### config.mk
export PLATFORM = asap7
export DESIGN_NAME = bcd_sseg_scan
export DESIGN_NICKNAME = d
export VERILOG_FILES = /design/src/rtl/bcd_sseg_scan.sv
export SDC_FILE = /design/constraint.sdc
export NUM_CORES = 1
export LEC_CHECK = 0
export BUFFER_PORTS_ARGS = -buffer_cell BUFx2_ASAP7_75t_R
export CAP_MARGIN = 15
export CORE_AREA = 1 1 8.1 15.2
export CORNER = TC
export CTS_CLUSTER_DIAMETER = 15
export DETAILED_ROUTE_END_ITERATION = 6
export DIE_AREA = 0 0 9.1 16.2
export HOLD_SLACK_MARGIN = 10.0
export PLACE_DENSITY = 0.85
export SLEW_MARGIN = 5
export SYNTH_ARGS = -nofsm -noshare
export SYNTH_HDL_FRONTEND = slang
export SYNTH_SLANG_ARGS = --single-unit
### constraint.sdc
# times in ps, capacitances in fF
create_clock -name clk -period 391 [get_ports clk]
set_input_delay 19.55 -clock clk [delete_from_list [all_inputs] [get_ports clk]]
set_output_delay 19.55 -clock clk [all_outputs]
set_load 1 [all_outputs]
### src/rtl/bcd_sseg_scan.sv
// Multiplexed BCD to seven-segment scanner.
// Frame-synchronous double buffer, leading-zero blanking, active-low outputs.
module bcd_sseg_scan #(
  parameter int DIGITS      = 4,
  parameter int REFRESH_DIV = 100000,
  parameter int LZ_BLANK    = 1
) (
  input  logic                  clk,
  input  logic                  rst_n,
  input  logic [4*DIGITS-1:0]   bcd_in,
  input  logic [DIGITS-1:0]     dp_in,
  input  logic                  load,
  input  logic                  blank,
  output logic [6:0]            seg,
  output logic                  dp,
  output logic [DIGITS-1:0]     an,
  output logic                  frame_done
);

  localparam int CW = $clog2(REFRESH_DIV);
  localparam int IW = (DIGITS > 1) ? $clog2(DIGITS) : 1;

  logic [CW-1:0]       cnt;
  logic [IW-1:0]       idx;
  logic                tick;
  logic                wrap;
  logic                boundary;

  logic [4*DIGITS-1:0] shadow_bcd;
  logic [DIGITS-1:0]   shadow_dp;
  logic [4*DIGITS-1:0] act_bcd;
  logic [DIGITS-1:0]   act_dp;
  logic                pending;

  logic [DIGITS-1:0]   zrun;
  logic [DIGITS-1:0]   hide;
  logic [3:0]          cur_code;
  logic                cur_dp;
  logic                cur_hide;
  logic [DIGITS-1:0]   scan_an;
  logic [DIGITS-1:0]   an_raw;
  logic [DIGITS-1:0]   an_next;

  function automatic logic [6:0] decode(input logic [3:0] code);
    logic [6:0] s;
    unique case (code)
      4'd0:    s = 7'b1000000;
      4'd1:    s = 7'b1111001;
      4'd2:    s = 7'b0100100;
      4'd3:    s = 7'b0110000;
      4'd4:    s = 7'b0011001;
      4'd5:    s = 7'b0010010;
      4'd6:    s = 7'b0000010;
      4'd7:    s = 7'b1111000;
      4'd8:    s = 7'b0000000;
      4'd9:    s = 7'b0010000;
      default: s = 7'b0111111;
    endcase
    return s;
  endfunction

  assign tick     = (cnt == CW'(REFRESH_DIV - 1));
  assign wrap     = (idx == IW'(DIGITS - 1));
  assign boundary = tick && wrap;

  always_ff @(posedge clk or negedge rst_n) begin
    if (!rst_n) begin
      cnt <= '0;
      idx <= '0;
    end else begin
      if (tick) cnt <= '0;
      else      cnt <= cnt + CW'(1);
      if (tick) begin
        if (wrap) idx <= '0;
        else      idx <= idx + IW'(1);
      end
    end
  end

  // A load on the boundary bypasses the shadow so it is never a frame late.
  always_ff @(posedge clk or negedge rst_n) begin
    if (!rst_n) begin
      shadow_bcd <= '0;
      shadow_dp  <= '0;
      act_bcd    <= '0;
      act_dp     <= '0;
      pending    <= 1'b0;
    end else begin
      if (load) begin
        shadow_bcd <= bcd_in;
        shadow_dp  <= dp_in;
      end
      if (boundary) begin
        pending <= 1'b0;
        if (load) begin
          act_bcd <= bcd_in;
          act_dp  <= dp_in;
        end else if (pending) begin
          act_bcd <= shadow_bcd;
          act_dp  <= shadow_dp;
        end
      end else if (load) begin
        pending <= 1'b1;
      end
    end
  end

  // A lit decimal point ends the zero run from the top.
  always_comb begin
    logic run;
    run  = 1'b1;
    zrun = '0;
    hide = '0;
    for (int k = DIGITS - 1; k >= 0; k--) begin
      run = run && (act_bcd[4*k +: 4] == 4'd0) && !act_dp[k];
      zrun[k] = run;
      hide[k] = (LZ_BLANK != 0) && (k > 0) && zrun[k];
    end
  end

  always_comb begin
    cur_code = '0;
    cur_dp   = 1'b0;
    cur_hide = 1'b0;
    for (int k = 0; k < DIGITS; k++) begin
      if (idx == IW'(k)) begin
        cur_code = act_bcd[4*k +: 4];
        cur_dp   = act_dp[k];
        cur_hide = hide[k];
      end
    end
  end

  always_comb begin
    scan_an = '1;
    if (!cur_hide) scan_an = ~(DIGITS'(1) << idx);
    an_next = tick ? scan_an : an_raw;
  end

  always_ff @(posedge clk or negedge rst_n) begin
    if (!rst_n) begin
      an_raw     <= '1;
      an         <= '1;
      seg        <= 7'h7F;
      dp         <= 1'b1;
      frame_done <= 1'b0;
    end else begin
      frame_done <= boundary;
      an_raw     <= an_next;
      an         <= blank ? '1 : an_next;
      if (tick) begin
        if (cur_hide) begin
          seg <= 7'h7F;
          dp  <= 1'b1;
        end else begin
          seg <= decode(cur_code);
          dp  <= ~cur_dp;
        end
      end
    end
  end

endmodule

-- After elaboration in Yosys (flattened, before gate mapping)
Memories as Yosys holds them, arrays and structs flattened.
Cells that the tools add are included.
- shifts and indexed selects: 1
- reductions and logical operators: 16
- bitwise operators: 2
- add/subtract/negate cells: 2
- equal/unequal tests: 4
- muxes and demuxes: 24
- operators by type and width (operator ; count):
    2-to-1 mux 4 bit ; 9
    2-to-1 mux 16 bit ; 2
    adder 17 x 1 -> 17 bit, second input constant ; 1
    equality test 17 bit, second input constant ; 1
    2-to-1 mux 17 bit ; 1
    zero test 4 bit ; 3
    2-to-1 mux 1 bit ; 10
    2-to-1 mux 7 bit ; 1
    logical AND 1 bit ; 6
    equality test 2 bit, second input constant ; 2
    NOT 4 bit ; 1
    nonzero test 2 bit ; 2
    << shifter 1 x 2 -> 4 bit, first input constant ; 1
    zero test 1 bit ; 3
    adder 2 x 1 -> 2 bit, second input constant ; 1
    equality test 2 x 1 -> 1 bit, second input constant ; 1
    zero test 2 bit ; 1
    2-to-1 mux 2 bit ; 1
    AND reduction 2 bit ; 1
    NOT 1 bit ; 1
- memories: 1
- bits in registers: 77
- memory bits (read-only): 112
- logic and storage cells: 62
- memory list (memory ; depth ; width ; read ports ; clocked after Yosys merged registers in ; wr ports ; line ; RTL):
    (no name shown) ; 16 ; 7 ; 1 ; 0 ; 0 ; 46 ; unique case (code)

-- Longest topological paths before layout
Gate-level depths: netlist (run 1).
- depth after elaboration: 12
- depth in mapped cells: 9
- gate-level depth less buffers: 6

-- Least setup slack after synthesis (run 1)
Ideal clock, no wire load.
- path type: register to register
- start point: reg cnt[0]
- end point: reg cnt[15]
- slack: 46.5 ps
- period minus slack after synthesis: 344.5 ps
- arrival time: 325.7 ps
- setup time: 18.8 ps
- stages on the path, launching flop included: 7
- cell sequence: DFFASRHQNx1 OR5x1 OR5x1 OR3x1 OR2x2 XOR2x2 AND2x2
- longest elaborated chain between the ends: 2
- elaborated cells on any way between the ends: 3
- those cells by class: add/sub: 1; eq/ne: 1; mux: 1
- ends and longest elaborated chain (element ; line ; RTL):
    start, declared ; 23 ; logic [CW-1:0] cnt;
    start signal, assigned ; 72 ; else cnt <= cnt + CW'(1);
    adder 17 x 1 -> 17 bit / equality test 17 bit (equally long branches) ; 72, 62 ;
    2-to-1 mux 17 bit (*) ; 71 ; if (tick) cnt <= '0;
Mark *: on every way between the ends. The rest lies on a longest branch, timed or not.
A chain may end at the register's enable or synchronous reset.

-- Final worst setup path (run 1)
Ends and elaborated chain as after synthesis.

==> metrics.yaml, run 1 <==
yosys:
  netlist_area_um2: 53.1
  post_synth_main_area_contributors: "DFFASRHQNx1_ASAP7_75t_R (55%), OA21x2_ASAP7_75t_R (6.2%), AO21x1_ASAP7_75t_R (5.9%), NOR2x1_ASAP7_75t_R (4.8%), NAND2x1_ASAP7_75t_R (4.3%)"
  synth.largest_area_cell: "DFFASRHQNx1_ASAP7_75t_R"
  postSynthCellCount: 341
  ys_seq_elements: 77
  yosys_most_used_dff: "DFFASRHQNx1_ASAP7_75t_R"
  average_instance_area_after_synthesis_um2: 0.156
  yosysWarnings: 1
  post_synth_most_frequent_cells: "DFFASRHQNx1_ASAP7_75t_R (77), AO21x1_ASAP7_75t_R (36), INVx1_ASAP7_75t_R (36)"
  synth.most_common_cell: "DFFASRHQNx1_ASAP7_75t_R"
  synth_seq_area_share_pct: 55.0
  synthDistinctLibCells: 26
  yosysTopAreaCellShare_pct: 55.0
  synthArstFlopShare_pct: 100
grt:
  grt_util_all_layers_pct: 8.79
  grt_start_max_net_pins: 42
  overflow: 0
  grt_pass1_wl_um: 1640
  grt_pass1_vias: 3712
detailed_routing:
  drtAntennaViolNets: 0
  detailedRoute.firstPassIterationCount: 3
  route.final.wire_length_um: 978
  drt_iter0_drc: 50
  drc: 0
  num_vias: 3658
  wl_per_cell_um: 1.55
  route.detailed.vias_per_inst: 5.82
pwr:
  max-vdd-ir-drop_uv: 1600
  totalPowerFinal_uw: 360
  p_per_area_nw_per_um2: 5300
  power.switching_uw: 106
  seqPwrFrac_pct: 46.4
  combinationalPowerShare_pct: 11.5
  share_of_total_power_in_the_clock_network_pct: 42.1
  cellInternalPower_uw: 254
  switching_share_pct: 29.4
  p_leak_uw: 0.0516
critical_path:
  timing.reg2reg.worst_path_depth: 6
  worstPathRequired_ps: 440
  setup.worst_path.end_class: "flip-flop"
  cp_max_fo: 6
  worst_setup_path_start_kind: "flip-flop"
  crit_path_start: "cnt[0]"
  cp.arrival_ps: 394
  timing_worst_setup_path_type: "flip-flop to flip-flop"
  regToRegStartpoint: "cnt[0]"
sta:
  worst_slack_ps: 45.7
  achievable_freq_ghz: 2.90
  layout_worst_path_cycle_share_pct: 88.3
  timing.final.setup_violations: 0
  final-max-slew-violation-count: 0
  setup_total_negative_slack_ps: 0
  finalClockSkew_ps: 4.39
  timing.final.hold_violations: 0
  rsz_0062_raised_after_global_routing: "no"
  timing.final.crit_period_ps: 345
  slew_limit_headroom_pct: 60.5
  timing_worst_slew_pin_value_ps: 126
placement:
  dp.cells: 550
  io_buffers: 36
  dpl_cell_area_um2: 61.7
  place.gp.congestion: 0.539
  worst_setup_timing_slack_at_the_placement_stage_ps: 50.1
  detailed_place_hpwl_um: 707
cts:
  worst_skew_pair.late_latency_ps: 63
  max-clock-path-buffers: 2
  postCtsSetupRepairBufs: 0
  cts_sinks: 77
  cts_max_level: 3
  cts-buffers-inserted: 9
  cts_root_buffer: "BUFx4_ASAP7_75t_R"
  tritoncts: "built"
  clk_pin_slew_ps: 24
die:
  die_width_um: 9.10
  start_util_pct: 53.4
  core_um2: 99.3
  rows: 52
  io-pin-count: 37
  die-height_um: 16.2
  full_die_area_um2: 147
cells_and_area:
  final_cells: 629
  finalNetCount: 544
  final_cell_area_um2: 68.0
  num_antenna_cells: 0
  post_route_cells_drive_above_1_share_pct: 38.3
  syn2layout_area_growth_pct: 28.2
min_path:
  holdCritPathClass: "input pin to asynchronous set/reset pin"
status:
  outcome: "completed"
run:
  cap_violations: 0
==> area by class of cell <==
| class | count | area, um^2 |
|---|---|---|
| Sequential cell | 77 | 29.2 |
| Multi-Input combinational cell | 211 | 21.1 |
| Tie cell | 77 | 3.37 |
| Tap cell | 104 | 3.03 |
| Inverter | 36 | 1.57 |
| Timing Repair Buffer | 108 | 8.00 |
| Clock buffer | 12 | 1.40 |
| Fill cell | 496 | 31.3 |
| Clock inverter | 4 | 0.350 |
==> worst max-delay path, cell delays in order, from the launching register on <==
cell	delay, ps
DFFASRHQNx1_ASAP7_75t_R	79
OR5x1_ASAP7_75t_R	71
OR5x1_ASAP7_75t_R	56
OR3x1_ASAP7_75t_R	38
OR2x2_ASAP7_75t_R	31
XOR2x2_ASAP7_75t_R	34
AND2x2_ASAP7_75t_R	20
==> path summary, 6_finish.rpt <==
kind	end	slack, ps
setup / recovery	cnt[15]	46
hold / removal	seg[4]	10
setup reg to reg	cnt[15]	46
hold reg to reg	an_raw[0]	56
max in group asynchronous	act_bcd[8]	292
min in group clk	shadow_bcd[14]	15
==> routing by layer <==
metal / vias to the layer above / wire [um] / GRT usage [%] / part of all wire (%)
M3: 176 / 607 / 21.7 / 62
M6: 0 / 0 / 0 / 0
M7: - / 0 / 0 / 0
M5: 0 / 39 / 3.41 / 4.0
M2: 2028 / 278 / 14.8 / 28
M1: 1417 / - / - / -
M4: 37 / 52 / 1.97 / 5.3
==> cell families (layout without fill, tap and decap cells) <==
group | after synthesis | after routing | share of synthesized area [%]
other cells | 1 | 77 | 0.0824
flops | 77 | 77 | 55.0
fa+ha+maj | 1 | 1 | 0.247
simple gates | 107 | 107 | 18.4
buf+inv | 52 | 160 | 5.17
compound gates | 89 | 89 | 16.9
xor+xnor | 14 | 14 | 4.23
==> per-stage QoR <==
step	hold slack [ps]	util (%)
after floorplan	-7.12	-
after global placement	46.1	62.1
after detailed placement	46.0	62.1
after CTS	10.1	68.3
after global routing	11.3	68.5
final	10.0	68.5
==> power groups by stage <==
stage               Clock, uW  Sequential [uW]  Combinational, uW
floorplan                   0              172               17.3
global placement            0              172               27.6
detailed placement          0              172               28.0
CTS                       153              167               40.0
global route              159              167               43.7
finish                    152              167               41.4
==> flip-flops by register name, summed over array words and instances, names as in the netlist <==
register / count
act_bcd: 16
act_dp: 4
an: 4
an_raw: 4
cnt: 17
dp: 1
frame_done: 1
idx: 2
pending: 1
seg: 7
shadow_bcd: 16
shadow_dp: 4
==> timing repair <==
item	4_1_cts	5_1_grt
hold endpoints to repair	63	2
resized for setup	0	0
hold buffers	61	2
==> cell usage in the layout, fill, tap and decap left out <==
cell	n
BUFx2_ASAP7_75t_R	100
DFFASRHQNx1_ASAP7_75t_R	77
TIEHIx1_ASAP7_75t_R	77
INVx1_ASAP7_75t_R	36
AO21x1_ASAP7_75t_R	36
OA21x2_ASAP7_75t_R	32
NOR2x1_ASAP7_75t_R	29
NAND2x1_ASAP7_75t_R	26
OR2x2_ASAP7_75t_R	12
OR4x1_ASAP7_75t_R	10
OA211x2_ASAP7_75t_R	9
BUFx4_ASAP7_75t_R	9
BUFx3_ASAP7_75t_R	9
AND2x2_ASAP7_75t_R	8
XNOR2x2_ASAP7_75t_R	8
AND4x1_ASAP7_75t_R	7
XOR2x2_ASAP7_75t_R	6
AND3x1_ASAP7_75t_R	5
OR3x1_ASAP7_75t_R	5
OAI21x1_ASAP7_75t_R	4
OR5x1_ASAP7_75t_R	3
AOI21x1_ASAP7_75t_R	3
AND5x1_ASAP7_75t_R	2
AOI22x1_ASAP7_75t_R	2
INVx3_ASAP7_75t_R	2
BUFx10_ASAP7_75t_R	2
INVx5_ASAP7_75t_R	2
AO21x2_ASAP7_75t_R	1
AO22x1_ASAP7_75t_R	1
AO221x1_ASAP7_75t_R	1
MAJx2_ASAP7_75t_R	1
No activity file was read; power rests on OpenSTA's default activity.
==> run 2: changes to the inputs <==
--- a/config.mk
+++ b/config.mk
@@ -7,13 +7,15 @@
 export LEC_CHECK = 0
 export BUFFER_PORTS_ARGS = -buffer_cell BUFx2_ASAP7_75t_R
 export CAP_MARGIN = 15
-export CORE_AREA = 1 1 8.1 15.2
+export CELL_PAD_IN_SITES_DETAIL_PLACEMENT = 0
+export CELL_PAD_IN_SITES_GLOBAL_PLACEMENT = 1
+export CORE_AREA = 1 1 10.7 20.5
 export CORNER = TC
 export CTS_CLUSTER_DIAMETER = 15
 export DETAILED_ROUTE_END_ITERATION = 6
-export DIE_AREA = 0 0 9.1 16.2
+export DIE_AREA = 0 0 11.7 21.5
 export HOLD_SLACK_MARGIN = 10.0
-export PLACE_DENSITY = 0.85
+export PLACE_DENSITY = 0.63
 export SLEW_MARGIN = 5
 export SYNTH_ARGS = -nofsm -noshare
 export SYNTH_HDL_FRONTEND = slang
==> metrics.yaml, run 2 (synthesized netlist as in run 1, its figures left out) <==
grt:
  grt_pass1_vias: 3542  # -4.6%
  grt_pass1_wl_um: 1670  # +1.7%
  grt_start_max_net_pins: 42  # unchanged
  overflow: 0  # unchanged
  grt_util_all_layers_pct: 5.28  # -3.5 points
status:
  outcome: "completed"
die:
  rows: 71  # +37%
  start_util_pct: 28.6  # -25 points
  die_width_um: 11.7  # +29%
  core_um2: 185  # +87%
  die-height_um: 21.5  # +33%
  full_die_area_um2: 252  # +71%
  io-pin-count: 37  # unchanged
cts:
  tritoncts: "built"
  cts_root_buffer: "BUFx4_ASAP7_75t_R"
  max-clock-path-buffers: 2  # unchanged
  cts_sinks: 77  # unchanged
  clk_pin_slew_ps: 24  # about the same
  postCtsSetupRepairBufs: 0  # unchanged
  cts_max_level: 3  # unchanged
  worst_skew_pair.late_latency_ps: 63  # about the same
  post_cts.resized_instances: 0  # unchanged
  cts-buffers-inserted: 9  # unchanged
cells_and_area:
  post_route_cells_drive_above_1_share_pct: 38.6  # +0.35 points
  layout.cells.most_common_list: "BUFx2_ASAP7_75t_R (103), DFFASRHQNx1_ASAP7_75t_R (77), TIEHIx1_ASAP7_75t_R (77)"
  reg_top3: "cnt: 17 flops, act_bcd: 16 flops, shadow_bcd: 16 flops"
  finalNetCount: 547  # +0.55%
  syn2layout_area_growth_pct: 30.5
  num_antenna_cells: 0  # unchanged
  largest_register: "cnt"
  layout_commonest_cell: "BUFx2_ASAP7_75t_R"
  largest_register_ffs: 17  # unchanged
critical_path:
  timing.reg2reg.worst_path_depth: 6  # unchanged
  endpoint: "cnt[12]"
  cp.arrival_ps: 392  # -2 ps
  worstPathRequired_ps: 441  # about the same
  crit_path_start: "cnt[0]"
  max_stage_delay_ps: 79  # about the same
  critical_path.slowest_cell: "DFFASRHQNx1_ASAP7_75t_R"
  setup.worst_path.end_class: "flip-flop"
  timing_worst_setup_path_type: "flip-flop to flip-flop"
  reg2reg_to: "cnt[12]"
  worst_setup_path_start_kind: "flip-flop"
  cp_max_fo: 6  # unchanged
  worstPathCellList: "OR5x1 > OR5x1 > BUFx3 > OR3x1 > OR2x2 > XOR2x2"
  crit_path_frequent_cell: "OR5x1_ASAP7_75t_R"
  regToRegStartpoint: "cnt[0]"
  timing.reg2reg.setup_slack_ps: 48  # +3 ps
sta:
  layout_worst_path_cycle_share_pct: 87.6  # -0.67 points
  final-max-slew-violation-count: 0  # unchanged
  rsz_0062_raised_after_global_routing: "no"
  timing.final.hold_violations: 0  # unchanged
  slew_limit_headroom_pct: 36.4  # -24 points
  timing_worst_slew_pin_value_ps: 204  # +77.3 ps
  timing.final.setup_violations: 0  # unchanged
  setup_total_negative_slack_ps: 0  # unchanged
  worst_slack_ps: 48.3  # +2.62 ps
  achievable_freq_ghz: 2.92  # +0.77%
  finalClockSkew_ps: 3.99  # -0.405 ps
  timing.final.crit_period_ps: 343  # -2.62 ps
detailed_routing:
  detailedRoute.firstPassIterationCount: 3  # unchanged
  m4_wirelength_um: 52  # unchanged
  drc: 0  # unchanged
  route.final.wire_length_um: 1040  # +6.0%
  drtAntennaViolNets: 0  # unchanged
  route.detailed.vias_per_inst: 5.40  # -7.1%
  routed-wl-m3_um: 621  # +2.3%
  drt_iter0_drc: 66  # +32%
  num_vias: 3619  # -1.1%
  drt-m2-wl_um: 329  # +18%
  wl_per_cell_um: 1.55  # -0.46%
pwr:
  switching_share_pct: 28.6  # -0.77 points
  p_leak_uw: 0.0517  # +0.33%
  power.switching_uw: 102  # -4.2%
  seqPwrFrac_pct: 47.2  # +0.8 points
  combinationalPowerShare_pct: 11.7  # +0.2 points
  cellInternalPower_uw: 253  # -0.57%
  max-vdd-ir-drop_uv: 1450  # -9.5%
  share_of_total_power_in_the_clock_network_pct: 41.1  # -1.0 points
  p_per_area_nw_per_um2: 5120  # -3.4%
placement:
  detailed_place_hpwl_um: 783  # +11%
  worst_setup_timing_slack_at_the_placement_stage_ps: 52.8  # +2.67 ps
  io_buffers: 36  # unchanged
  place.gp.congestion: 0.547  # +1.4%
min_path:
  holdCritPathClass: "input pin to flip-flop"
run:
  cap_violations: 0  # unchanged
==> run 2: final cells by class <==
cell class	count	area, um^2
multi-input cells	211	21.1
well taps	142	4.14
clock inverters	3	0.219
fillers	959	116
tie cells	77	3.37
clock buffers	13	1.44
repair buffers	111	8.24
inverters	36	1.57
flip-flops and latches	77	29.2
==> run 2: power by group through the flow <==
stage | clock network [uW] | logic [uW] | registers, uW
floorplan | 0 | 17.3 | 172
global placement | 0 | 28.4 | 172
detailed placement | 0 | 28.6 | 172
CTS | 150 | 40.9 | 167
global route | 156 | 44.3 | 167
finish | 146 | 41.3 | 167
==> run 2: through the flow <==
| stage | std cells | hold WS (ps) | area (um^2) | power, uW | util, % |
|---|---|---|---|---|---|
| 2_1_floorplan | 417 | -7.12 | 56.4 | 189 | - |
| 3_3_place_gp | 589 | 46.3 | 62.9 | 200 | 33.9 |
| 3_5_place_dp | 589 | 46.5 | 62.9 | 201 | 33.9 |
| 4_1_cts | 667 | 10.0 | 69.0 | 358 | 37.3 |
| 5_1_grt | 670 | 11.1 | 69.3 | 368 | 37.4 |
| 6_report | 670 | 15.1 | 69.3 | 354 | 37.4 |
==> run 2: worst max-delay path, delay by kind of cell (launching register included) <==
| family | cells | cell delay, ps |
|---|---|---|
| DFF | 1 | 79 |
| xor gates and xnor gates | 1 | 33 |
| and+or+nand+nor | 4 | 190 |
| buffers and inverters | 1 | 26 |
==> run 2: routing by layer <==
| metal | up-vias | global-route usage (%) | share of wire, % |
|---|---|---|---|
| M1 | 1423 | - | - |
| M2 | 2050 | 9.07 | 32 |
| M3 | 112 | 12.7 | 60 |
| M4 | 34 | 1.41 | 5.0 |
| M5 | 0 | 2.16 | 3.3 |
| M6 | 0 | 0 | 0 |
| M7 | - | 0 | 0 |
==> run 2: timing repair <==
action / CTS / global route
endpoints found under the hold margin: 67 / 3
hold buffers: 62 / 3
setup endpoints to repair: 0 / 0
==> run 2: worst min-delay path by stage <==
stage / cells past startpoint / slack, ps / end / startpoint
3_5_place_dp: 2 / 46 / shadow_bcd[0] / bcd_in[0]
5_1_grt: 4 / 11 / an[0] / blank
4_1_cts: 4 / 10 / shadow_bcd[13] / bcd_in[13]
3_3_place_gp: 2 / 46 / shadow_dp[3] / dp_in[3]
6_report: 4 / 15 / an[0] / blank
2_1_floorplan: 0 / -7 / an[0] / rst_n
==> run 3: changes to the inputs <==
--- a/config.mk
+++ b/config.mk
@@ -9,11 +9,11 @@
 export CAP_MARGIN = 15
 export CELL_PAD_IN_SITES_DETAIL_PLACEMENT = 0
 export CELL_PAD_IN_SITES_GLOBAL_PLACEMENT = 1
-export CORE_AREA = 1 1 10.7 20.5
+export CORE_AREA = 1.2 1.2 10.9 20.7
 export CORNER = TC
 export CTS_CLUSTER_DIAMETER = 15
 export DETAILED_ROUTE_END_ITERATION = 6
-export DIE_AREA = 0 0 11.7 21.5
+export DIE_AREA = 0 0 12.1 21.9
 export HOLD_SLACK_MARGIN = 10.0
 export PLACE_DENSITY = 0.63
 export SLEW_MARGIN = 5
==> metrics.yaml, run 3 (synthesized netlist as in run 1, its figures left out) <==
status:
  outcome: "completed"
min_path:
  holdCritPathClass: "input pin to asynchronous set/reset pin"
detailed_routing:
  route.final.wire_length_um: 1030  # -0.68%
  num_vias: 3500  # -3.3%
  wl_per_cell_um: 1.54  # -0.82%
  drtAntennaViolNets: 0  # unchanged
  drt_iter0_drc: 57  # -14%
  drc: 0  # unchanged
  detailedRoute.firstPassIterationCount: 4  # +1
  route.detailed.vias_per_inst: 5.22  # -3.4%
die:
  io-pin-count: 37  # unchanged
  core_um2: 184  # -0.56%
  die_width_um: 12.1  # +3.4%
  die-height_um: 21.9  # +1.9%
  full_die_area_um2: 265  # +5.3%
  rows: 71  # unchanged
  start_util_pct: 28.8  # +0.16 points
critical_path:
  cp_max_fo: 32  # +26
  worstPathRequired_ps: 436  # -4 ps
  crit_family: "simple AND/OR/NAND/NOR gates"
  cp.arrival_ps: 397  # +5 ps
  worstPathCellList: "OR5x1 > INVx1 > AND4x1 > NAND2x1 > BUFx6f > NAND2x1 > OA21x2"
  crit_path_frequent_cell: "NAND2x1_ASAP7_75t_R"
  worst_setup_path_start_kind: "flip-flop"
  setup.worst_path.end_class: "flip-flop"
  timing.reg2reg.setup_slack_ps: 39  # -9 ps
  timing_worst_setup_path_type: "flip-flop to flip-flop"
  critical_path.n_buffers_inverters: 2  # +1
  critical_path.slowest_cell: "DFFASRHQNx1_ASAP7_75t_R"
  max_stage_delay_ps: 79  # about the same
pwr:
  p_leak_uw: 0.0524  # +1.2%
  max-vdd-ir-drop_uv: 1630  # +13%
  p_per_area_nw_per_um2: 5240  # +2.4%
grt:
  grt_util_all_layers_pct: 4.96  # -0.32 points
  grt_pass1_vias: 3571  # +0.82%
  grt_start_max_net_pins: 42  # unchanged
  overflow: 0  # unchanged
  grt_pass1_wl_um: 1690  # +1.5%
cts:
  postCtsSetupRepairBufs: 0  # unchanged
  worst_skew_pair.late_latency_ps: 64  # about the same
  clk_pin_slew_ps: 24  # about the same
  tritoncts: "built"
  cts_sinks: 77  # unchanged
  cts_root_buffer: "BUFx4_ASAP7_75t_R"
  post_cts.resized_instances: 0  # unchanged
  cts-buffers-inserted: 9  # unchanged
  max-clock-path-buffers: 2  # unchanged
  cts_max_level: 3  # unchanged
  ctsHoldBuffers: 62  # unchanged
placement:
  detailed_place_hpwl_um: 777  # -0.78%
  io_buffers: 36  # unchanged
  place.gp.congestion: 0.553  # +1.1%
cells_and_area:
  finalCoreUtilization_pct: 37.8  # +0.39 points
  syn2layout_area_growth_pct: 31.2
  layout.cells.most_common_list: "BUFx2_ASAP7_75t_R (104), DFFASRHQNx1_ASAP7_75t_R (77), TIEHIx1_ASAP7_75t_R (77)"
  finalNetCount: 548  # +0.18%
  largest_register: "cnt"
  post_route_cells_drive_above_1_share_pct: 38.8  # +0.12 points
  reg_top3: "cnt: 17 flops, act_bcd: 16 flops, shadow_bcd: 16 flops"
  largest_register_ffs: 17  # unchanged
  layout_commonest_cell: "BUFx2_ASAP7_75t_R"
  num_antenna_cells: 0  # unchanged
sta:
  achievable_freq_ghz: 2.84  # -2.7%
  timing.final.hold_violations: 0  # unchanged
  slew_limit_headroom_pct: 60.6  # +24 points
  timing_worst_slew_pin_value_ps: 126  # -77.4 ps
  finalClockSkew_ps: 4.36  # +0.375 ps
  rsz_0062_raised_after_global_routing: "no"
  final-max-slew-violation-count: 0  # unchanged
  layout_worst_path_cycle_share_pct: 90.0  # +2.4 points
  timing.final.crit_period_ps: 352  # +9.37 ps
  timing.final.setup_violations: 0  # unchanged
  setup_total_negative_slack_ps: 0  # unchanged
run:
  cap_violations: 0  # unchanged
==> run 3: cell count changes in the layout (fill, tap and decap cells not counted) <==
cell | before | now
BUFx10_ASAP7_75t_R | 1 | 2
BUFx2_ASAP7_75t_R | 103 | 104
BUFx3_ASAP7_75t_R | 10 | 8
BUFx6f_ASAP7_75t_R | 0 | 2
INVx3_ASAP7_75t_R | 3 | 1
INVx4_ASAP7_75t_R | 0 | 1
==> run 3: metrics by stage <==
step                      power [uW]  area, um^2  hold slack (ps)  cells  setup slack (ps)
after floorplan                  189        56.4            -7.12    417              46.5
after global placement           201        63.0             46.6    589              52.6
final                            365        69.6             12.9    671              39.0
after CTS                        369        69.3             10.3    667              40.3
after global routing             379        69.6             12.8    671              29.7
after detailed placement         201        63.0             46.8    589              46.3
==> run 3: routing by layer <==
metal | vias to the layer above | GRT usage (%) | wire, um
M1 | 1425 | - | -
M2 | 1957 | 8.59 | 342
M3 | 91 | 11.9 | 610
M4 | 27 | 1.35 | 43
M5 | 0 | 1.95 | 33
M6 | 0 | 0 | 0
M7 | - | 0 | 0
==> run 3: layout make-up <==
type                            count  area [um^2]
Fill cell                         942          115
Tie cell                           77         3.37
Clock inverter                      2        0.160
Timing Repair Buffer              112         8.43
Sequential cell                    77         29.2
Multi-Input combinational cell    211         21.1
Tap cell                          142         4.14
Clock buffer                       14         1.65
Inverter                           36         1.57
==> run 3: worst paths after layout <==
check                                 from             end  cells after the start
min in group clk                bcd_in[15]  shadow_bcd[15]                      5
worst max register to register      cnt[0]      act_bcd[2]                      7
worst min-delay path                 rst_n          seg[3]                      3
worst min register to register   an_raw[1]       an_raw[1]                      1
max in group asynchronous            rst_n  shadow_bcd[13]                      4
worst max-delay path                cnt[0]      act_bcd[2]                      7
==> run 3: tightest hold or removal path: cells and delay by family <==
kind / cells / cell delay (ps)
buffers and inverters: 3 / 78
==> run 3: power breakdown <==
group,leakage [uW],internal (uW),switching (uW),total (uW)
registers,0.0127,165,2.62,167
clock network,0.00224,78.3,77.6,156
logic,0.0374,20.0,21.7,41.7
total,0.0524,263,102,365
